### config.mk
export PLATFORM = ihp-sg13g2
export DESIGN_NAME = btb_upd_sched
export DESIGN_NICKNAME = d
export VERILOG_FILES = /design/src/rtl/btb_pkg.sv /design/src/rtl/btb_upd_fifo.sv /design/src/rtl/btb_upd_sched.sv
export SDC_FILE = /design/constraint.sdc
export NUM_CORES = 1
export LEC_CHECK = 0
export ABC_AREA = 1
export BUFFER_PORTS_ARGS = -buffer_cell sg13g2_buf_2
export CORE_MARGIN = 35
export CORE_UTILIZATION = 55
export DETAILED_ROUTE_END_ITERATION = 16
export PLACE_DENSITY = 0.75
export SKIP_LAST_GASP = 1
export SLEW_MARGIN = 5
export SYNTH_ARGS = -nofsm -noshare
export SYNTH_HDL_FRONTEND = slang
export SYNTH_SLANG_ARGS = --single-unit
### constraint.sdc
create_clock -name clk -period 3.7 [get_ports clk]
set_input_delay 0.555 -clock clk [delete_from_list [all_inputs] [get_ports clk]]
set_output_delay 0.555 -clock clk [all_outputs]
set_load 0.01 [all_outputs]
### src/rtl/btb_pkg.sv
// Shared types for the BTB training-port scheduler.
// Default geometry and helpers used by the scheduler and its FIFO.
package btb_pkg;

  localparam int BtbAddrW = 32;
  localparam int BtbDepth = 32;
  localparam int BtbIdxW  = $clog2(BtbDepth);

  typedef struct packed {
    logic                taken;
    logic [BtbAddrW-1:0] addr;
    logic [BtbAddrW-1:0] tar;
  } btb_upd_t;

  typedef enum logic {
    BTB_SCHED_IDLE,
    BTB_SCHED_CLEAR
  } sched_state_e;

  function automatic logic [2:0] popcnt4(input logic [3:0] v);
    popcnt4 = 3'(v[0]) + 3'(v[1]) + 3'(v[2]) + 3'(v[3]);
  endfunction

endpackage

### src/rtl/btb_upd_fifo.sv
// Multi-push, single-pop FIFO for BTB training updates.
// Valid push slots are packed in ascending order with no holes.
module btb_upd_fifo
  import btb_pkg::*;
#(
  parameter int W     = 65,
  parameter int NPUSH = 1,
  parameter int DEPTH = 4,
  localparam int AW   = $clog2(DEPTH)
) (
  input  logic             clk,
  input  logic             rst,
  input  logic             clr,
  input  logic             push,
  input  logic [NPUSH-1:0] push_vld,
  input  logic [NPUSH*W-1:0] push_data,
  input  logic             pop,
  output logic [W-1:0]     head,
  output logic             empty,
  output logic [AW:0]      free
);

  logic [W-1:0]  mem_q [DEPTH];
  logic [AW:0]   wptr_q, wptr_d;
  logic [AW:0]   rptr_q, rptr_d;
  logic [AW:0]   wp;
  logic [AW-1:0] slot_idx [NPUSH];

  assign empty = (wptr_q == rptr_q);
  assign free  = (AW+1)'(DEPTH) - (wptr_q - rptr_q);
  assign head  = mem_q[rptr_q[AW-1:0]];

  always_comb begin
    wp = wptr_q;
    for (int i = 0; i < NPUSH; i++) begin
      slot_idx[i] = wp[AW-1:0];
      if (push && push_vld[i]) wp = wp + (AW+1)'(1);
    end
    wptr_d = wp;
    rptr_d = rptr_q + (AW+1)'(pop);
    if (clr) begin
      wptr_d = '0;
      rptr_d = '0;
    end
  end

  always_ff @(posedge clk or posedge rst) begin
    if (rst) begin
      wptr_q <= '0;
      rptr_q <= '0;
    end else begin
      wptr_q <= wptr_d;
      rptr_q <= rptr_d;
    end
  end

  // Storage needs no reset; pointers define what is valid.
  always_ff @(posedge clk) begin
    for (int i = 0; i < NPUSH; i++) begin
      if (push && push_vld[i]) mem_q[slot_idx[i]] <= push_data[i*W +: W];
    end
  end

endmodule

### src/rtl/btb_upd_sched.sv
// Arbitrates the BTB training port between commit updates
// and a full-table clear sweep; counts discarded updates.
module btb_upd_sched
  import btb_pkg::*;
#(
  parameter int ADDR     = 32,
  parameter int BTB_D    = 32,
  parameter int SIMBRCOM = 1,
  parameter int QDEPTH   = 4,
  parameter int DCNT     = 8,
  localparam int IdxW    = $clog2(BTB_D)
) (
  input  logic                     clk,
  input  logic                     reset,
  input  logic [SIMBRCOM-1:0]      upd_valid,
  input  logic [SIMBRCOM-1:0]      upd_taken,
  input  logic [SIMBRCOM*ADDR-1:0] upd_addr,
  input  logic [SIMBRCOM*ADDR-1:0] upd_tar,
  output logic                     upd_ready,
  input  logic                     flush_req,
  output logic                     flush_busy,
  output logic                     pc_chg_com_,
  output logic                     chg_taken_,
  output logic [ADDR-1:0]          com_addr,
  output logic [ADDR-1:0]          com_tar_addr,
  output logic                     btb_clr,
  output logic [IdxW-1:0]          btb_clr_idx,
  output logic [DCNT-1:0]          drop_cnt
);

  localparam int QAW = $clog2(QDEPTH);
  localparam int UW  = 1 + 2*ADDR;

  sched_state_e state_q, state_d;

  logic [QAW:0]           free;
  logic                   empty;
  logic [UW-1:0]          head;
  logic [SIMBRCOM*UW-1:0] push_data;
  logic                   h_taken;
  logic [ADDR-1:0]        h_addr, h_tar;
  logic                   idle, enq, deq, clr_go;
  logic [3:0]             vld4;
  logic [2:0]             nvld;
  logic [DCNT:0]          drop_sum;

  logic            pc_chg_q, pc_chg_d;
  logic            tkn_n_q, tkn_n_d;
  logic [ADDR-1:0] addr_q, addr_d;
  logic [ADDR-1:0] tar_q, tar_d;
  logic            clr_q, clr_d;
  logic [IdxW-1:0] idx_q, idx_d;
  logic            busy_q, busy_d;
  logic [DCNT-1:0] drop_q, drop_d;

  assign idle      = (state_q == BTB_SCHED_IDLE);
  assign upd_ready = !reset && idle && (free >= (QAW+1)'(SIMBRCOM));
  assign enq       = upd_ready && !flush_req;
  assign deq       = idle && !empty && !flush_req;
  assign clr_go    = idle && flush_req;

  assign {h_taken, h_addr, h_tar} = head;

  always_comb begin
    push_data = '0;
    for (int i = 0; i < SIMBRCOM; i++) begin
      push_data[i*UW +: UW] = {upd_taken[i],
                               upd_addr[i*ADDR +: ADDR],
                               upd_tar[i*ADDR +: ADDR]};
    end
  end

  btb_upd_fifo #(
    .W     (UW),
    .NPUSH (SIMBRCOM),
    .DEPTH (QDEPTH)
  ) u_fifo (
    .clk       (clk),
    .rst       (reset),
    .clr       (clr_go),
    .push      (enq),
    .push_vld  (upd_valid),
    .push_data (push_data),
    .pop       (deq),
    .head      (head),
    .empty     (empty),
    .free      (free)
  );

  always_comb begin
    vld4 = '0;
    vld4[SIMBRCOM-1:0] = upd_valid;
    nvld = popcnt4(vld4);
    drop_sum = {1'b0, drop_q} + (DCNT+1)'(nvld);

    state_d  = state_q;
    pc_chg_d = 1'b1;
    tkn_n_d  = tkn_n_q;
    addr_d   = addr_q;
    tar_d    = tar_q;
    clr_d    = clr_q;
    idx_d    = idx_q;
    busy_d   = busy_q;
    drop_d   = drop_q;

    // Anything presented and not absorbed is counted, saturating.
    if (!enq && nvld != 3'd0) begin
      drop_d = drop_sum[DCNT] ? '1 : drop_sum[DCNT-1:0];
    end

    unique case (state_q)
      BTB_SCHED_IDLE: begin
        if (flush_req) begin
          state_d = BTB_SCHED_CLEAR;
          clr_d   = 1'b1;
          busy_d  = 1'b1;
          idx_d   = '0;
        end else if (deq) begin
          pc_chg_d = 1'b0;
          tkn_n_d  = !h_taken;
          addr_d   = h_addr;
          tar_d    = h_tar;
        end
      end
      BTB_SCHED_CLEAR: begin
        idx_d = idx_q + IdxW'(1);
        if (idx_q == IdxW'(BTB_D-1)) begin
          state_d = BTB_SCHED_IDLE;
          clr_d   = 1'b0;
          busy_d  = 1'b0;
        end
      end
      default: state_d = BTB_SCHED_IDLE;
    endcase
  end

  always_ff @(posedge clk or posedge reset) begin
    if (reset) begin
      state_q  <= BTB_SCHED_IDLE;
      pc_chg_q <= 1'b1;
      tkn_n_q  <= 1'b1;
      addr_q   <= '0;
      tar_q    <= '0;
      clr_q    <= 1'b0;
      idx_q    <= '0;
      busy_q   <= 1'b0;
      drop_q   <= '0;
    end else begin
      state_q  <= state_d;
      pc_chg_q <= pc_chg_d;
      tkn_n_q  <= tkn_n_d;
      addr_q   <= addr_d;
      tar_q    <= tar_d;
      clr_q    <= clr_d;
      idx_q    <= idx_d;
      busy_q   <= busy_d;
      drop_q   <= drop_d;
    end
  end

  assign pc_chg_com_  = pc_chg_q;
  assign chg_taken_   = tkn_n_q;
  assign com_addr     = addr_q;
  assign com_tar_addr = tar_q;
  assign btb_clr      = clr_q;
  assign btb_clr_idx  = idx_q;
  assign flush_busy   = busy_q;
  assign drop_cnt     = drop_q;

endmodule

==> results of run 1 <==
[power by group through the flow]
stage | Clock [W] | Sequential (W) | Combinational (W)
2_1_floorplan | 0 | 0.00661 | 0.00137
3_3_place_gp | 0 | 0.00659 | 0.00225
3_5_place_dp | 0 | 0.00661 | 0.00231
4_1_cts | 0.00320 | 0.00657 | 0.00233
5_1_grt | 0.00332 | 0.00663 | 0.00258
6_report | 0.00318 | 0.00656 | 0.00230
[worst paths after layout]
path | startpoint | to | slack (ns) | cells after the start
worst min-delay path | u_fifo.mem_q[2][36] | u_fifo.mem_q[2][36] | 0.28 | 2
min in group asynchronous | reset | com_tar_addr[11] | 0.69 | 2
worst min register to register | u_fifo.mem_q[2][36] | u_fifo.mem_q[2][36] | 0.28 | 2
worst max-delay path | u_fifo.rptr_q[0] | u_fifo.mem_q[0][38] | 1.50 | 13
max in group asynchronous | reset | com_addr[5] | 2.29 | 5
worst max register to register | u_fifo.rptr_q[0] | u_fifo.mem_q[0][38] | 1.50 | 13
[layer usage]
layer   vias to the layer above  part of all wire (%)  track usage [%]
Metal5                        -                 0.063                0
Metal4                        5                   2.6          0.07232
Metal3                      237                    44            13.42
Metal2                     5924                    53            19.93
Metal1                     7092                     -                -
[logic make-up (layout without fill, tap and decap cells)]
kind of cell / after synthesis / count (layout)
compound gates: 341 / 341
simple gates: 804 / 804
buf+inv: 291 / 562
flops: 347 / 347
other cells: 1 / 260
mux: 64 / 64
xor+xnor: 7 / 7
[registers in the layout, summed over array words and instances (netlist names)]
register / count
btb_clr_idx: 5
chg_taken_: 1
com_addr: 32
com_tar_addr: 32
drop_cnt: 8
flush_busy: 1
pc_chg_com_: 1
state_q: 1
u_fifo.mem_q: 260
u_fifo.rptr_q: 3
u_fifo.wptr_q: 3
[synth_stat cells]
cell type        instances  area (sq um)
sg13g2_tiehi             1         7.258
sg13g2_nor3_1            1         9.072
sg13g2_a21oi_2           1         14.52
sg13g2_nand3_1         205          1860
sg13g2_dfrbpq_1        347         17000
sg13g2_buf_1            70         508.0
sg13g2_buf_8            17         401.0
sg13g2_nor3_2            1         16.33
sg13g2_mux2_1           64          1161
sg13g2_inv_2             5         36.29
sg13g2_nor2b_2           1         12.70
sg13g2_a21oi_1          74         671.3
sg13g2_and2_1            2         18.14
sg13g2_buf_16            2         90.72
sg13g2_o21ai_1         266          2413
sg13g2_nor2_2            2         21.77
sg13g2_buf_2            16         145.2
sg13g2_nand2_1         485          3520
sg13g2_inv_1           146         794.7
sg13g2_nor2_1           86         624.2
sg13g2_nand2_2          14         152.4
sg13g2_nand4_1           5         54.43
sg13g2_buf_4            35         508.0
sg13g2_nand2b_1          2         18.14
sg13g2_xnor2_1           7         101.6
[through the flow]
stage	cell area (sq um)	utilization [%]
after floorplan	32040	-
after global placement	33230	61.65
after detailed placement	33230	61.65
after CTS	35670	66.17
after global routing	35670	66.17
final	35670	66.17
[area by class of cell]
type | instances | area (sq um) | area share (%)
Tie cell | 260 | 1887 | 5.291
Timing Repair Buffer | 353 | 2845 | 7.977
Inverter | 151 | 831.0 | 2.330
Clock buffer | 58 | 2435 | 6.827
Multi-Input combinational cell | 1216 | 10670 | 29.91
Sequential cell | 347 | 17000 | 47.66
[placed cells by master, fill, tap and decap left out]
cell type / n
sg13g2_a21oi_1: 74
sg13g2_a21oi_2: 1
sg13g2_and2_1: 2
sg13g2_buf_1: 200
sg13g2_buf_16: 49
sg13g2_buf_2: 152
sg13g2_buf_4: 1
sg13g2_buf_8: 9
sg13g2_dfrbpq_1: 347
sg13g2_inv_1: 146
sg13g2_inv_2: 5
sg13g2_mux2_1: 64
sg13g2_nand2_1: 485
sg13g2_nand2_2: 14
sg13g2_nand2b_1: 2
sg13g2_nand3_1: 205
sg13g2_nand4_1: 5
sg13g2_nor2_1: 86
sg13g2_nor2_2: 2
sg13g2_nor2b_2: 1
sg13g2_nor3_1: 1
sg13g2_nor3_2: 1
sg13g2_o21ai_1: 266
sg13g2_tiehi: 260
sg13g2_xnor2_1: 7
[tightest hold or removal path, cell delays in order, from the launching register on]
cell and delay (ns):
sg13g2_dfrbpq_1 0.17, sg13g2_nand2_1 0.04, sg13g2_nand2_1 0.04
==> parameters.txt, run 1 <==
Parameter                              Value

Logic synthesis
  Unique cell type count in the Yosys netlist    25
  Mux share of post-synthesis cell area    around 3.9%
  Yosys warning count    1
  Largest family of logic cells by synthesized area    simple AND/OR/NAND/NOR gates
  Synthesis-stage register bit count    about 350
  Synth Area per Inst    about 16 sq um
  Post-synthesis share of cell area spent on and, or, nand and nor gates    20.91%
  Seq/Total Area, Yosys    56.37%
  Compound-gate portion of the synthesized area    10.28%
  Xor/xnor share of the synthesized area    less than 1%
  Post-synthesis cell area    just over 30000 sq um
  Synthesized instance count    1855

STA
  Share of the clock period used by the worst path    between 50 and 60%
  Unrepaired setup endpoints after global routing    no
  Final count of pins violating max slew    0
  Final hold vios    0
  Worst slew margin relative to its limit    approximately 81%
  Max-fanout violation count    0
  Final worst-path setup slack    1.497 ns
  Post-Route Hold Slack    approximately 0.28 ns
  Total setup violations reported at the end of the flow    0
  Worst Clk Skew    around 0.0073 ns
  Setup TNS Final    0 ns
  Highest achievable clock rate    0.4538 GHz
  Worst Tran Pin Value    0.4877 ns
  Minimum clock period after layout    ~2.2 ns

Global route
  Total routing usage reported by global routing    about 8.2%
  Largest net degree at the start of global routing    9
  Leftover overflow at the end of global routing    0
  Via count of the first global-routing pass    13768
  Global-route wire length before repair    92.66 mm
  Initial antenna violation count    0

Critical path
  Largest fanout on the critical path    8
  Critical path buffer and inverter count    6
  Cell family contributing the most delay on the critical path    buffers and inverters
  Cell seen most often among critical-path stages    sg13g2_buf_1
  Sort of element at the start of the critical path    register
  Critical setup path kind    reg -> reg
  Crit end category    register
  Worst Path Arrival    2.39 ns
  Library cell contributing the largest single delay on the critical path    sg13g2_nor2b_2
  Worst EP required    3.89 ns
  CP cell instances    buf_1 -> inv_2 -> o21ai_1 -> nor2_2 -> nand2_1 -> nand3_1 -> nor2b_2 -> buf_1 -> buf_1 -> buf_1 -> buf_1 -> nand3_1 -> nand2_1
  Slowest stage delay, CP    roughly 0.22 ns

Power
  Sum of internal, switching and leakage power    0.01203 W
  Proportion of power drawn by flip-flops and latches    54.5%
  Leakage power    approximately 1300 nW
  Power density normalized to cell area    337.4 nW/um^2
  Combinational power share    approximately a fifth
  IR drop worst, VDD    ~0.0073 V
  Power spent charging and discharging nets    0.002769 W
  Internal power summed over all cells    0.009264 W
  Switching part of the total    23.01%
  Clock share of power    26.4%

Place
  Placed cell count    roughly 2300
  Port Buf Inserts    150
  Gp weighted congestion    0.5217
  Setup WS pre-CTS    1.532 ns
  Final HPWL from detailed placement    ~46 mm

Clocking
  CTS Root Buffer Type    sg13g2_buf_8
  Latest clock arrival within the worst-skew pair    0.32 ns
  Post-CTS setup-driven buffer insertion count    0
  Clk buf depth    3
  Clk sink count    between 300 and 400
  Clock transition at the registers of the reported paths    0.03 ns
  Resized cells post-CTS    0
  Clock tree from TritonCTS    built
  Inserted Clock Buffers    53
  Level count of the clock H-tree    3
  Post-cts hold buffer count    0

Route
  Wire length on Metal4    roughly 1.5 mm
  Number of DRC violations after detailed-routing iteration 0    about 750
  Number of design rule violations left after detail routing    0
  Via-to-Cell Ratio    approximately 5.6
  Number of detailed-routing iterations run before antenna repair    4
  Via count of the routed design    around 13000
  Wire length reported by the detailed router    roughly 60 mm
  Sum of routed wire segments on Metal2    approximately 32 mm
  Routed wire length per instance    roughly 25 um
  Amount of wire on Metal3 after detailed routing    26.49 mm
  Remaining number of nets flagged by the antenna check after routing    0

Min path
  Classification of the worst-slack hold path    reg -> reg

Layout
  Area growth from synthesis to layout    18.26%
  Fraction of layout cells with a size suffix above 1    a little under 10%
  Post-route insts no fill    2385
  Final net count    2451
  Antenna diode instance count    0
  Fill count    between 2000 and 3000

Die
  Y dimension of the die    approximately 300 um
  Initial core utilization    between 50% and 60%
  Count of boundary I/O pins    151
  Total number of tap cells    0
  Die boundary width    just over 300 um
  Count of standard-cell rows    61
  Die Area    92520 sq um
  Core Area    53900 sq um

Flow run
  Count of maximum capacitance violations    0

Run status
  Status    finished, final reports clean
Power figures use the tool's default switching activity.
==> inputs of run 2 (changes only) <==
==> constraint.sdc (replaced) <==
create_clock -name clk -period 2.09 [get_ports clk]
set_input_delay 0.3135 -clock clk [delete_from_list [all_inputs] [get_ports clk]]
set_output_delay 0.3135 -clock clk [all_outputs]
set_load 0.01 [all_outputs]
==> run 2 against run 1 <==
First-iteration DRC count decreased by 15%. Count of clock-buffer cells in the layout unchanged. Wire length increased by 1.7%. Setup slack got worse by 1.2 ns. Design area increased by 0.55%. Clock skew increased by 0.0026 ns. Sequential share of layout area decreased by 0.26 points. Critical path depth decreased by 4. Via count increased by 1.4%. Largest cell class unchanged. Highest routed layer is now Metal4.
==> parameters.txt, run 2 (same netlist as run 1, synthesis figures left out) <==
Parameter                              Value

Global route
  Global-route wire length before repair    93.69 mm (was 92.66 mm)
  Total routing usage reported by global routing    8.356% (was 8.210%)
  Largest net degree at the start of global routing    9 (unchanged)
  Leftover overflow at the end of global routing    0 (unchanged)
  Via count of the first global-routing pass    13701 (was 13768)
  Initial antenna violation count    0 (unchanged)

STA
  Final worst-path setup slack    0.3223 ns (was 1.497 ns)
  Total setup violations reported at the end of the flow    0 (unchanged)
  Max-fanout violation count    0 (unchanged)
  Highest achievable clock rate    0.5657 GHz (was 0.4538 GHz)
  Minimum clock period after layout    1.768 ns (was 2.203 ns)
  Setup TNS Final    0 ns (unchanged)
  Post-Route Hold Slack    0.1900 ns (was 0.2828 ns)
  Final count of pins violating max slew    0 (unchanged)
  Final hold vios    0 (unchanged)
  Worst slew margin relative to its limit    83.97% (was 80.55%)
  Worst Tran Pin Value    0.4018 ns (was 0.4877 ns)
  Share of the clock period used by the worst path    84.58% (was 59.55%)
  Unrepaired setup endpoints after global routing    no (unchanged)
  Worst Clk Skew    0.009935 ns (was 0.007291 ns)

Critical path
  Crit end category    register (unchanged)
  Critical setup path kind    reg -> reg (unchanged)
  Critical path depth    9 (was 13)
  Worst Path Arrival    1.97 ns (was 2.39 ns)
  Cell family contributing the most delay on the critical path    buffers and inverters (unchanged)
  Register-to-Register Path Depth    9 (was 13)
  Largest fanout on the critical path    8 (unchanged)
  CP cell instances    inv_2 -> buf_1 -> buf_1 -> buf_1 -> buf_1 -> buf_1 -> o21ai_1 -> o21ai_1 -> mux2_1 (was buf_1 -> inv_2 -> o21ai_1 -> nor2_2 -> nand2_1 -> nand3_1 -> nor2b_2 -> buf_1 -> buf_1 -> buf_1 -> buf_1 -> nand3_1 -> nand2_1)
  Sort of element at the start of the critical path    register (unchanged)
  Worst EP required    2.29 ns (was 3.89 ns)
  Slowest stage delay, CP    0.23 ns (was 0.22 ns)
  Critical path buffer and inverter count    6 (unchanged)
  Library cell contributing the largest single delay on the critical path    sg13g2_dfrbpq_1 (was sg13g2_nor2b_2)
  Cell seen most often among critical-path stages    sg13g2_buf_1 (unchanged)

Flow run
  Count of maximum capacitance violations    0 (unchanged)

Layout
  Final net count    2470 (was 2451)
  Area growth from synthesis to layout    18.91% (was 18.26%)
  Most frequent standard cell in the layout excluding fill and tap cells    sg13g2_nand2_1 (unchanged)
  Antenna diode instance count    0 (unchanged)
  Fraction of layout cells with a size suffix above 1    10.23% (was 9.853%)
  Final design instance area without fill    35860 sq um (was 35670 sq um)
  Fill count    2703 (was 2704)
  Post-route insts no fill    2404 (was 2385)
  Leading cell types in the layout, fill and taps excluded    sg13g2_nand2_1 (485), sg13g2_dfrbpq_1 (347), sg13g2_o21ai_1 (266), sg13g2_tiehi (260), sg13g2_buf_1 (208) (was sg13g2_nand2_1 (485), sg13g2_dfrbpq_1 (347), sg13g2_o21ai_1 (266), sg13g2_tiehi (260), sg13g2_nand3_1 (205))
  Largest register FFs    260 (unchanged)

Run status
  Status    finished, final reports clean (unchanged)

Clocking
  Post-CTS setup-driven buffer insertion count    0 (unchanged)
  Latest clock arrival within the worst-skew pair    0.32 ns (about the same)
  CTS Root Buffer Type    sg13g2_buf_8 (unchanged)
  Inserted Clock Buffers    53 (unchanged)
  Clock transition at the registers of the reported paths    0.03 ns (about the same)
  Post-cts hold buffer count    0 (unchanged)
  Clock tree from TritonCTS    built (unchanged)
  Level count of the clock H-tree    3 (unchanged)
  Clk sink count    347 (unchanged)
  Clk buf depth    3 (unchanged)
  Resized cells post-CTS    0 (unchanged)

Die
  Count of standard-cell rows    61 (unchanged)
  Total number of tap cells    0 (unchanged)
  Die boundary width    304.2 um (unchanged)
  Initial core utilization    55.95% (unchanged)
  Count of boundary I/O pins    151 (unchanged)
  Die Area    92520 sq um (unchanged)
  Core Area    53900 sq um (unchanged)
  Y dimension of the die    304.2 um (unchanged)

Min path
  Classification of the worst-slack hold path    in -> reg (was reg -> reg)
  Worst hold path cell count    3 (was 2)

Route
  Via count of the routed design    13440 (was 13258)
  Routed wire length per instance    25.32 um (was 25.10 um)
  Number of design rule violations left after detail routing    0 (unchanged)
  Via-to-Cell Ratio    5.591 (was 5.559)
  Number of detailed-routing iterations run before antenna repair    5 (was 4)
  Number of DRC violations after detailed-routing iteration 0    637 (was 749)
  Wire length reported by the detailed router    60.86 mm (was 59.87 mm)
  Remaining number of nets flagged by the antenna check after routing    0 (unchanged)

Power
  Leakage power    1322 nW (was 1329 nW)
  IR drop worst, VDD    0.01530 V (was 0.007322 V)
  Power density normalized to cell area    595.2 nW/um^2 (was 337.4 nW/um^2)

Place
  Post-detailed-placement cell area    33430 sq um (was 33230 sq um)
  Setup WS pre-CTS    0.3396 ns (was 1.532 ns)
  Placed cell count    2346 (was 2327)
  Gp weighted congestion    0.5228 (was 0.5217)
  Final HPWL from detailed placement    47.50 mm (was 46.42 mm)
  Port Buf Inserts    150 (unchanged)
==> run 2: path summary, 6_finish.rpt <==
path                                  endpoint           startpoint  slack (ns)
setup reg to reg              com_tar_addr[30]     u_fifo.rptr_q[1]        0.32
setup / recovery              com_tar_addr[30]     u_fifo.rptr_q[1]        0.32
hold reg to reg            u_fifo.mem_q[0][25]  u_fifo.mem_q[0][25]        0.28
min in group asynchronous     u_fifo.wptr_q[2]                reset        0.48
max in group asynchronous     com_tar_addr[18]                reset        1.16
hold / removal             u_fifo.mem_q[3][26]          upd_tar[26]        0.19
==> run 2: tightest hold or removal path: stages <==
cell and delay (ns):
sg13g2_buf_2 0.07, sg13g2_inv_1 0.03, sg13g2_o21ai_1 0.05
==> run 2: layer usage <==
metal   GRT usage [%]  wire, um  vias to the layer above
Metal5              0         0                        -
Metal4         0.2215      1913                        0
Metal3          13.17     26260                      286
Metal2          20.75     32690                     6020
Metal1              -         -                     7134
==> run 2: through the flow <==
stage | utilization [%] | total power, W
5_1_grt | 66.54 | 0.02225
4_1_cts | 66.54 | 0.02147
2_1_floorplan | - | 0.01412
3_5_place_dp | 62.02 | 0.01583
3_3_place_gp | 62.02 | 0.01568
6_report | 66.54 | 0.02135
==> run 2: area by class of cell <==
type                            instances  area, sq um  share of cell area (%)
Tie cell                              260         1887                   5.262
Clock buffer                           58         2435                   6.789
Timing Repair Buffer                  372         3043                   8.484
Inverter                              151        831.0                   2.317
Multi-Input combinational cell       1216        10670                   29.75
Sequential cell                       347        17000                   47.40
==> run 2: report_power, final <==
group | total, W | internal (W) | switching [W]
logic | 0.00407 | 0.00162 | 0.00244
clock network | 0.00563 | 0.00370 | 0.00193
registers | 0.0116 | 0.0111 | 0.000558
total | 0.0213 | 0.0164 | 0.00493
==> inputs of run 3 (changes only) <==
--- a/config.mk
+++ b/config.mk
@@ -8,9 +8,9 @@
 export ABC_AREA = 1
 export BUFFER_PORTS_ARGS = -buffer_cell sg13g2_buf_2
 export CORE_MARGIN = 35
-export CORE_UTILIZATION = 55
+export CORE_UTILIZATION = 53
 export DETAILED_ROUTE_END_ITERATION = 16
-export PLACE_DENSITY = 0.75
+export PLACE_DENSITY = 0.76
 export SKIP_LAST_GASP = 1
 export SLEW_MARGIN = 5
 export SYNTH_ARGS = -nofsm -noshare
==> constraint.sdc (replaced) <==
create_clock -name clk -period 1.4 [get_ports clk]
set_input_delay 0.21 -clock clk [delete_from_list [all_inputs] [get_ports clk]]
set_output_delay 0.21 -clock clk [all_outputs]
set_load 0.01 [all_outputs]
==> run 3 against run 2 <==
The flow now finishes with violations (negative setup slack). Sequential share of layout area fell by 2.8 points. Sequential power rose by 50%. Die area rose by 2.9%. Clock skew rose by 0.0019 ns. Global-route usage fell by 0.093 points. Combinational power rose by 61%. Design area rose by 6.3%. Setup slack got worse by 0.38 ns. Critical path depth rose by 3. Wire length rose by 2.9%. Critical path type unchanged. Largest cell class unchanged. Highest routed layer is now Metal5.
==> parameters.txt, run 3 (same netlist as run 1, synthesis figures left out) <==
Parameter                              Value

Run status
  Status    finished, violations left (was finished, final reports clean)
  Violations in the final reports    negative setup slack

Flow run
  Count of maximum capacitance violations    0 (unchanged)

Layout
  Fraction of layout cells with a size suffix above 1    17.09% (was 10.23%)
  Final Core Density    68.32% (was 66.54%)
  Antenna diode instance count    0 (unchanged)
  Post-route insts no fill    2457 (was 2404)
  Area growth from synthesis to layout    26.39% (was 18.91%)
  Largest register FFs    260 (unchanged)
  Fill count    2614 (was 2703)
  Leading cell types in the layout, fill and taps excluded    sg13g2_nand2_1 (433), sg13g2_dfrbpq_1 (343), sg13g2_o21ai_1 (266), sg13g2_tiehi (260), sg13g2_nand3_1 (205) (was sg13g2_nand2_1 (485), sg13g2_dfrbpq_1 (347), sg13g2_o21ai_1 (266), sg13g2_tiehi (260), sg13g2_buf_1 (208))
  Most frequent standard cell in the layout excluding fill and tap cells    sg13g2_nand2_1 (unchanged)
  Final net count    2523 (was 2470)

STA
  Final worst-path setup slack    -0.06270 ns (was 0.3223 ns)
  Unrepaired setup endpoints after global routing    yes (was no)
  Highest achievable clock rate    0.6837 GHz (was 0.5657 GHz)
  Worst Clk Skew    0.01181 ns (was 0.009935 ns)
  Final hold vios    0 (unchanged)
  Share of the clock period used by the worst path    104.5% (was 84.58%)
  Max-fanout violation count    0 (unchanged)
  Worst slew margin relative to its limit    90.10% (was 83.97%)
  Final count of pins violating max slew    0 (unchanged)
  Setup TNS Final    -2.916 ns (was 0 ns)
  Total setup violations reported at the end of the flow    125 (was 0)
  Minimum clock period after layout    1.463 ns (was 1.768 ns)
  Worst Tran Pin Value    0.2482 ns (was 0.4018 ns)

Global route
  Via count of the first global-routing pass    13688 (was 13701)
  Total routing usage reported by global routing    8.263% (was 8.356%)
  Initial antenna violation count    0 (unchanged)
  Largest net degree at the start of global routing    9 (unchanged)
  Global-route wire length before repair    94.31 mm (was 93.69 mm)
  Leftover overflow at the end of global routing    0 (unchanged)

Route
  Amount of wire on Metal3 after detailed routing    26.78 mm (was 26.26 mm)
  Remaining number of nets flagged by the antenna check after routing    0 (unchanged)
  Sum of routed wire segments on Metal2    33.86 mm (was 32.69 mm)
  Number of design rule violations left after detail routing    0 (unchanged)
  Number of DRC violations after detailed-routing iteration 0    752 (was 637)
  Wire length on Metal4    1.966 mm (was 1.913 mm)
  Via count of the routed design    13773 (was 13440)
  Number of detailed-routing iterations run before antenna repair    4 (was 5)
  Routed wire length per instance    25.49 um (was 25.32 um)
  Via-to-Cell Ratio    5.606 (was 5.591)
  Wire length reported by the detailed router    62.64 mm (was 60.86 mm)

Clocking
  Latest clock arrival within the worst-skew pair    0.32 ns (about the same)
  CTS Root Buffer Type    sg13g2_buf_8 (unchanged)
  Level count of the clock H-tree    3 (unchanged)
  Clk buf depth    3 (unchanged)
  Clock transition at the registers of the reported paths    0.03 ns (about the same)
  Inserted Clock Buffers    53 (unchanged)
  Clk sink count    347 (unchanged)
  Clock tree from TritonCTS    built (unchanged)

Place
  Placed cell count    2372 (was 2346)
  Final HPWL from detailed placement    47.65 mm (was 47.50 mm)
  Setup WS pre-CTS    -0.1131 ns (was 0.3396 ns)
  Gp weighted congestion    0.5161 (was 0.5228)
  Port Buf Inserts    150 (unchanged)

Power
  Leakage power    1377 nW (was 1322 nW)
  IR drop worst, VDD    0.01097 V (was 0.01530 V)
  Power density normalized to cell area    849.0 nW/um^2 (was 595.2 nW/um^2)

Die
  Initial core utilization    54.05% (was 55.95%)
  Count of boundary I/O pins    151 (unchanged)
  Total number of tap cells    0 (unchanged)
  Count of standard-cell rows    62 (was 61)
  Die boundary width    308.5 um (was 304.2 um)
  Core Area    55800 sq um (was 53900 sq um)
  Die Area    95200 sq um (was 92520 sq um)
  Y dimension of the die    308.5 um (was 304.2 um)

Critical path
  Cell family contributing the most delay on the critical path    buffers and inverters (unchanged)
  Worst Path Arrival    1.65 ns (was 1.97 ns)
  Critical path buffer and inverter count    5 (was 6)
  Sort of element at the start of the critical path    register (unchanged)
  Worst EP required    1.59 ns (was 2.29 ns)
  Library cell contributing the largest single delay on the critical path    sg13g2_dfrbpq_2 (was sg13g2_dfrbpq_1)
  Slowest stage delay, CP    0.21 ns (was 0.23 ns)
  CP cell instances    inv_2 -> nand2_2 -> nand2_2 -> nand3_1 -> buf_1 -> a21oi_2 -> nand4_1 -> buf_2 -> buf_16 -> buf_8 -> nand2_1 -> nand2_1 (was inv_2 -> buf_1 -> buf_1 -> buf_1 -> buf_1 -> buf_1 -> o21ai_1 -> o21ai_1 -> mux2_1)
  Critical setup path kind    reg -> reg (unchanged)
  Largest fanout on the critical path    8 (unchanged)
  Crit end category    register (unchanged)

Min path
  Classification of the worst-slack hold path    in -> reg (unchanged)
==> run 3: final timing paths <==
kind                                           from                   to  slack, ns  cells after the start
max in group asynchronous                     reset          com_addr[2]       0.75                      4
worst max-delay path               u_fifo.wptr_q[1]  u_fifo.mem_q[1][31]      -0.06                     12
worst min-delay path                    upd_tar[19]  u_fifo.mem_q[2][19]       0.08                      3
min in group asynchronous                     reset       btb_clr_idx[0]       0.16                      2
worst max register to register     u_fifo.wptr_q[1]  u_fifo.mem_q[1][31]      -0.06                     12
worst min register to register  u_fifo.mem_q[2][21]  u_fifo.mem_q[2][21]       0.28                      2
==> run 3: metrics by stage <==
step	total power (W)	area, sq um	hold WS [ns]
floorplan	0.02108	32040	0.2651
global placement	0.02363	34070	0.2750
detailed placement	0.02384	34070	0.2791
CTS	0.03228	36570	0.05005
global route	0.03367	38120	0.05068
finish	0.03236	38120	0.08332
==> run 3: timing repair <==
action	4_1_cts	5_1_grt
setup buffers	6	25
gates resized for setup	9	205
hold buffers	0	0
pin swaps	1	40
endpoints found under the setup margin	26	285
gates cloned	0	0
==> run 3: tightest hold or removal path: cells and delay by family <==
kind,cells,cell delay [ns]
buffers and inverters,1,0.08
AND/OR/NAND/NOR,2,0.08
==> run 3: area by class of cell <==
cell class	instances	area (sq um)	area share, %
Clock buffer	58	2435	6.388
Inverter	151	836.4	2.194
Multi-Input combinational cell	1216	10860	28.48
Sequential cell	347	17010	44.61
Tie cell	260	1887	4.950
Timing Repair Buffer	425	5097	13.37
==> run 3: metal layers <==
layer | share of wire [%] | track usage [%] | vias up
Metal5 | 0.054 | 0 | -
Metal4 | 3.1 | 0 | 5
Metal3 | 43 | 13.14 | 345
Metal2 | 54 | 20.64 | 6184
Metal1 | - | - | 7239
==> run 3: report_power, final <==
group	internal, W	switching (W)
combinational	0.00273	0.00381
clock	0.00553	0.00291
sequential	0.0166	0.000816
total	0.0248	0.00754
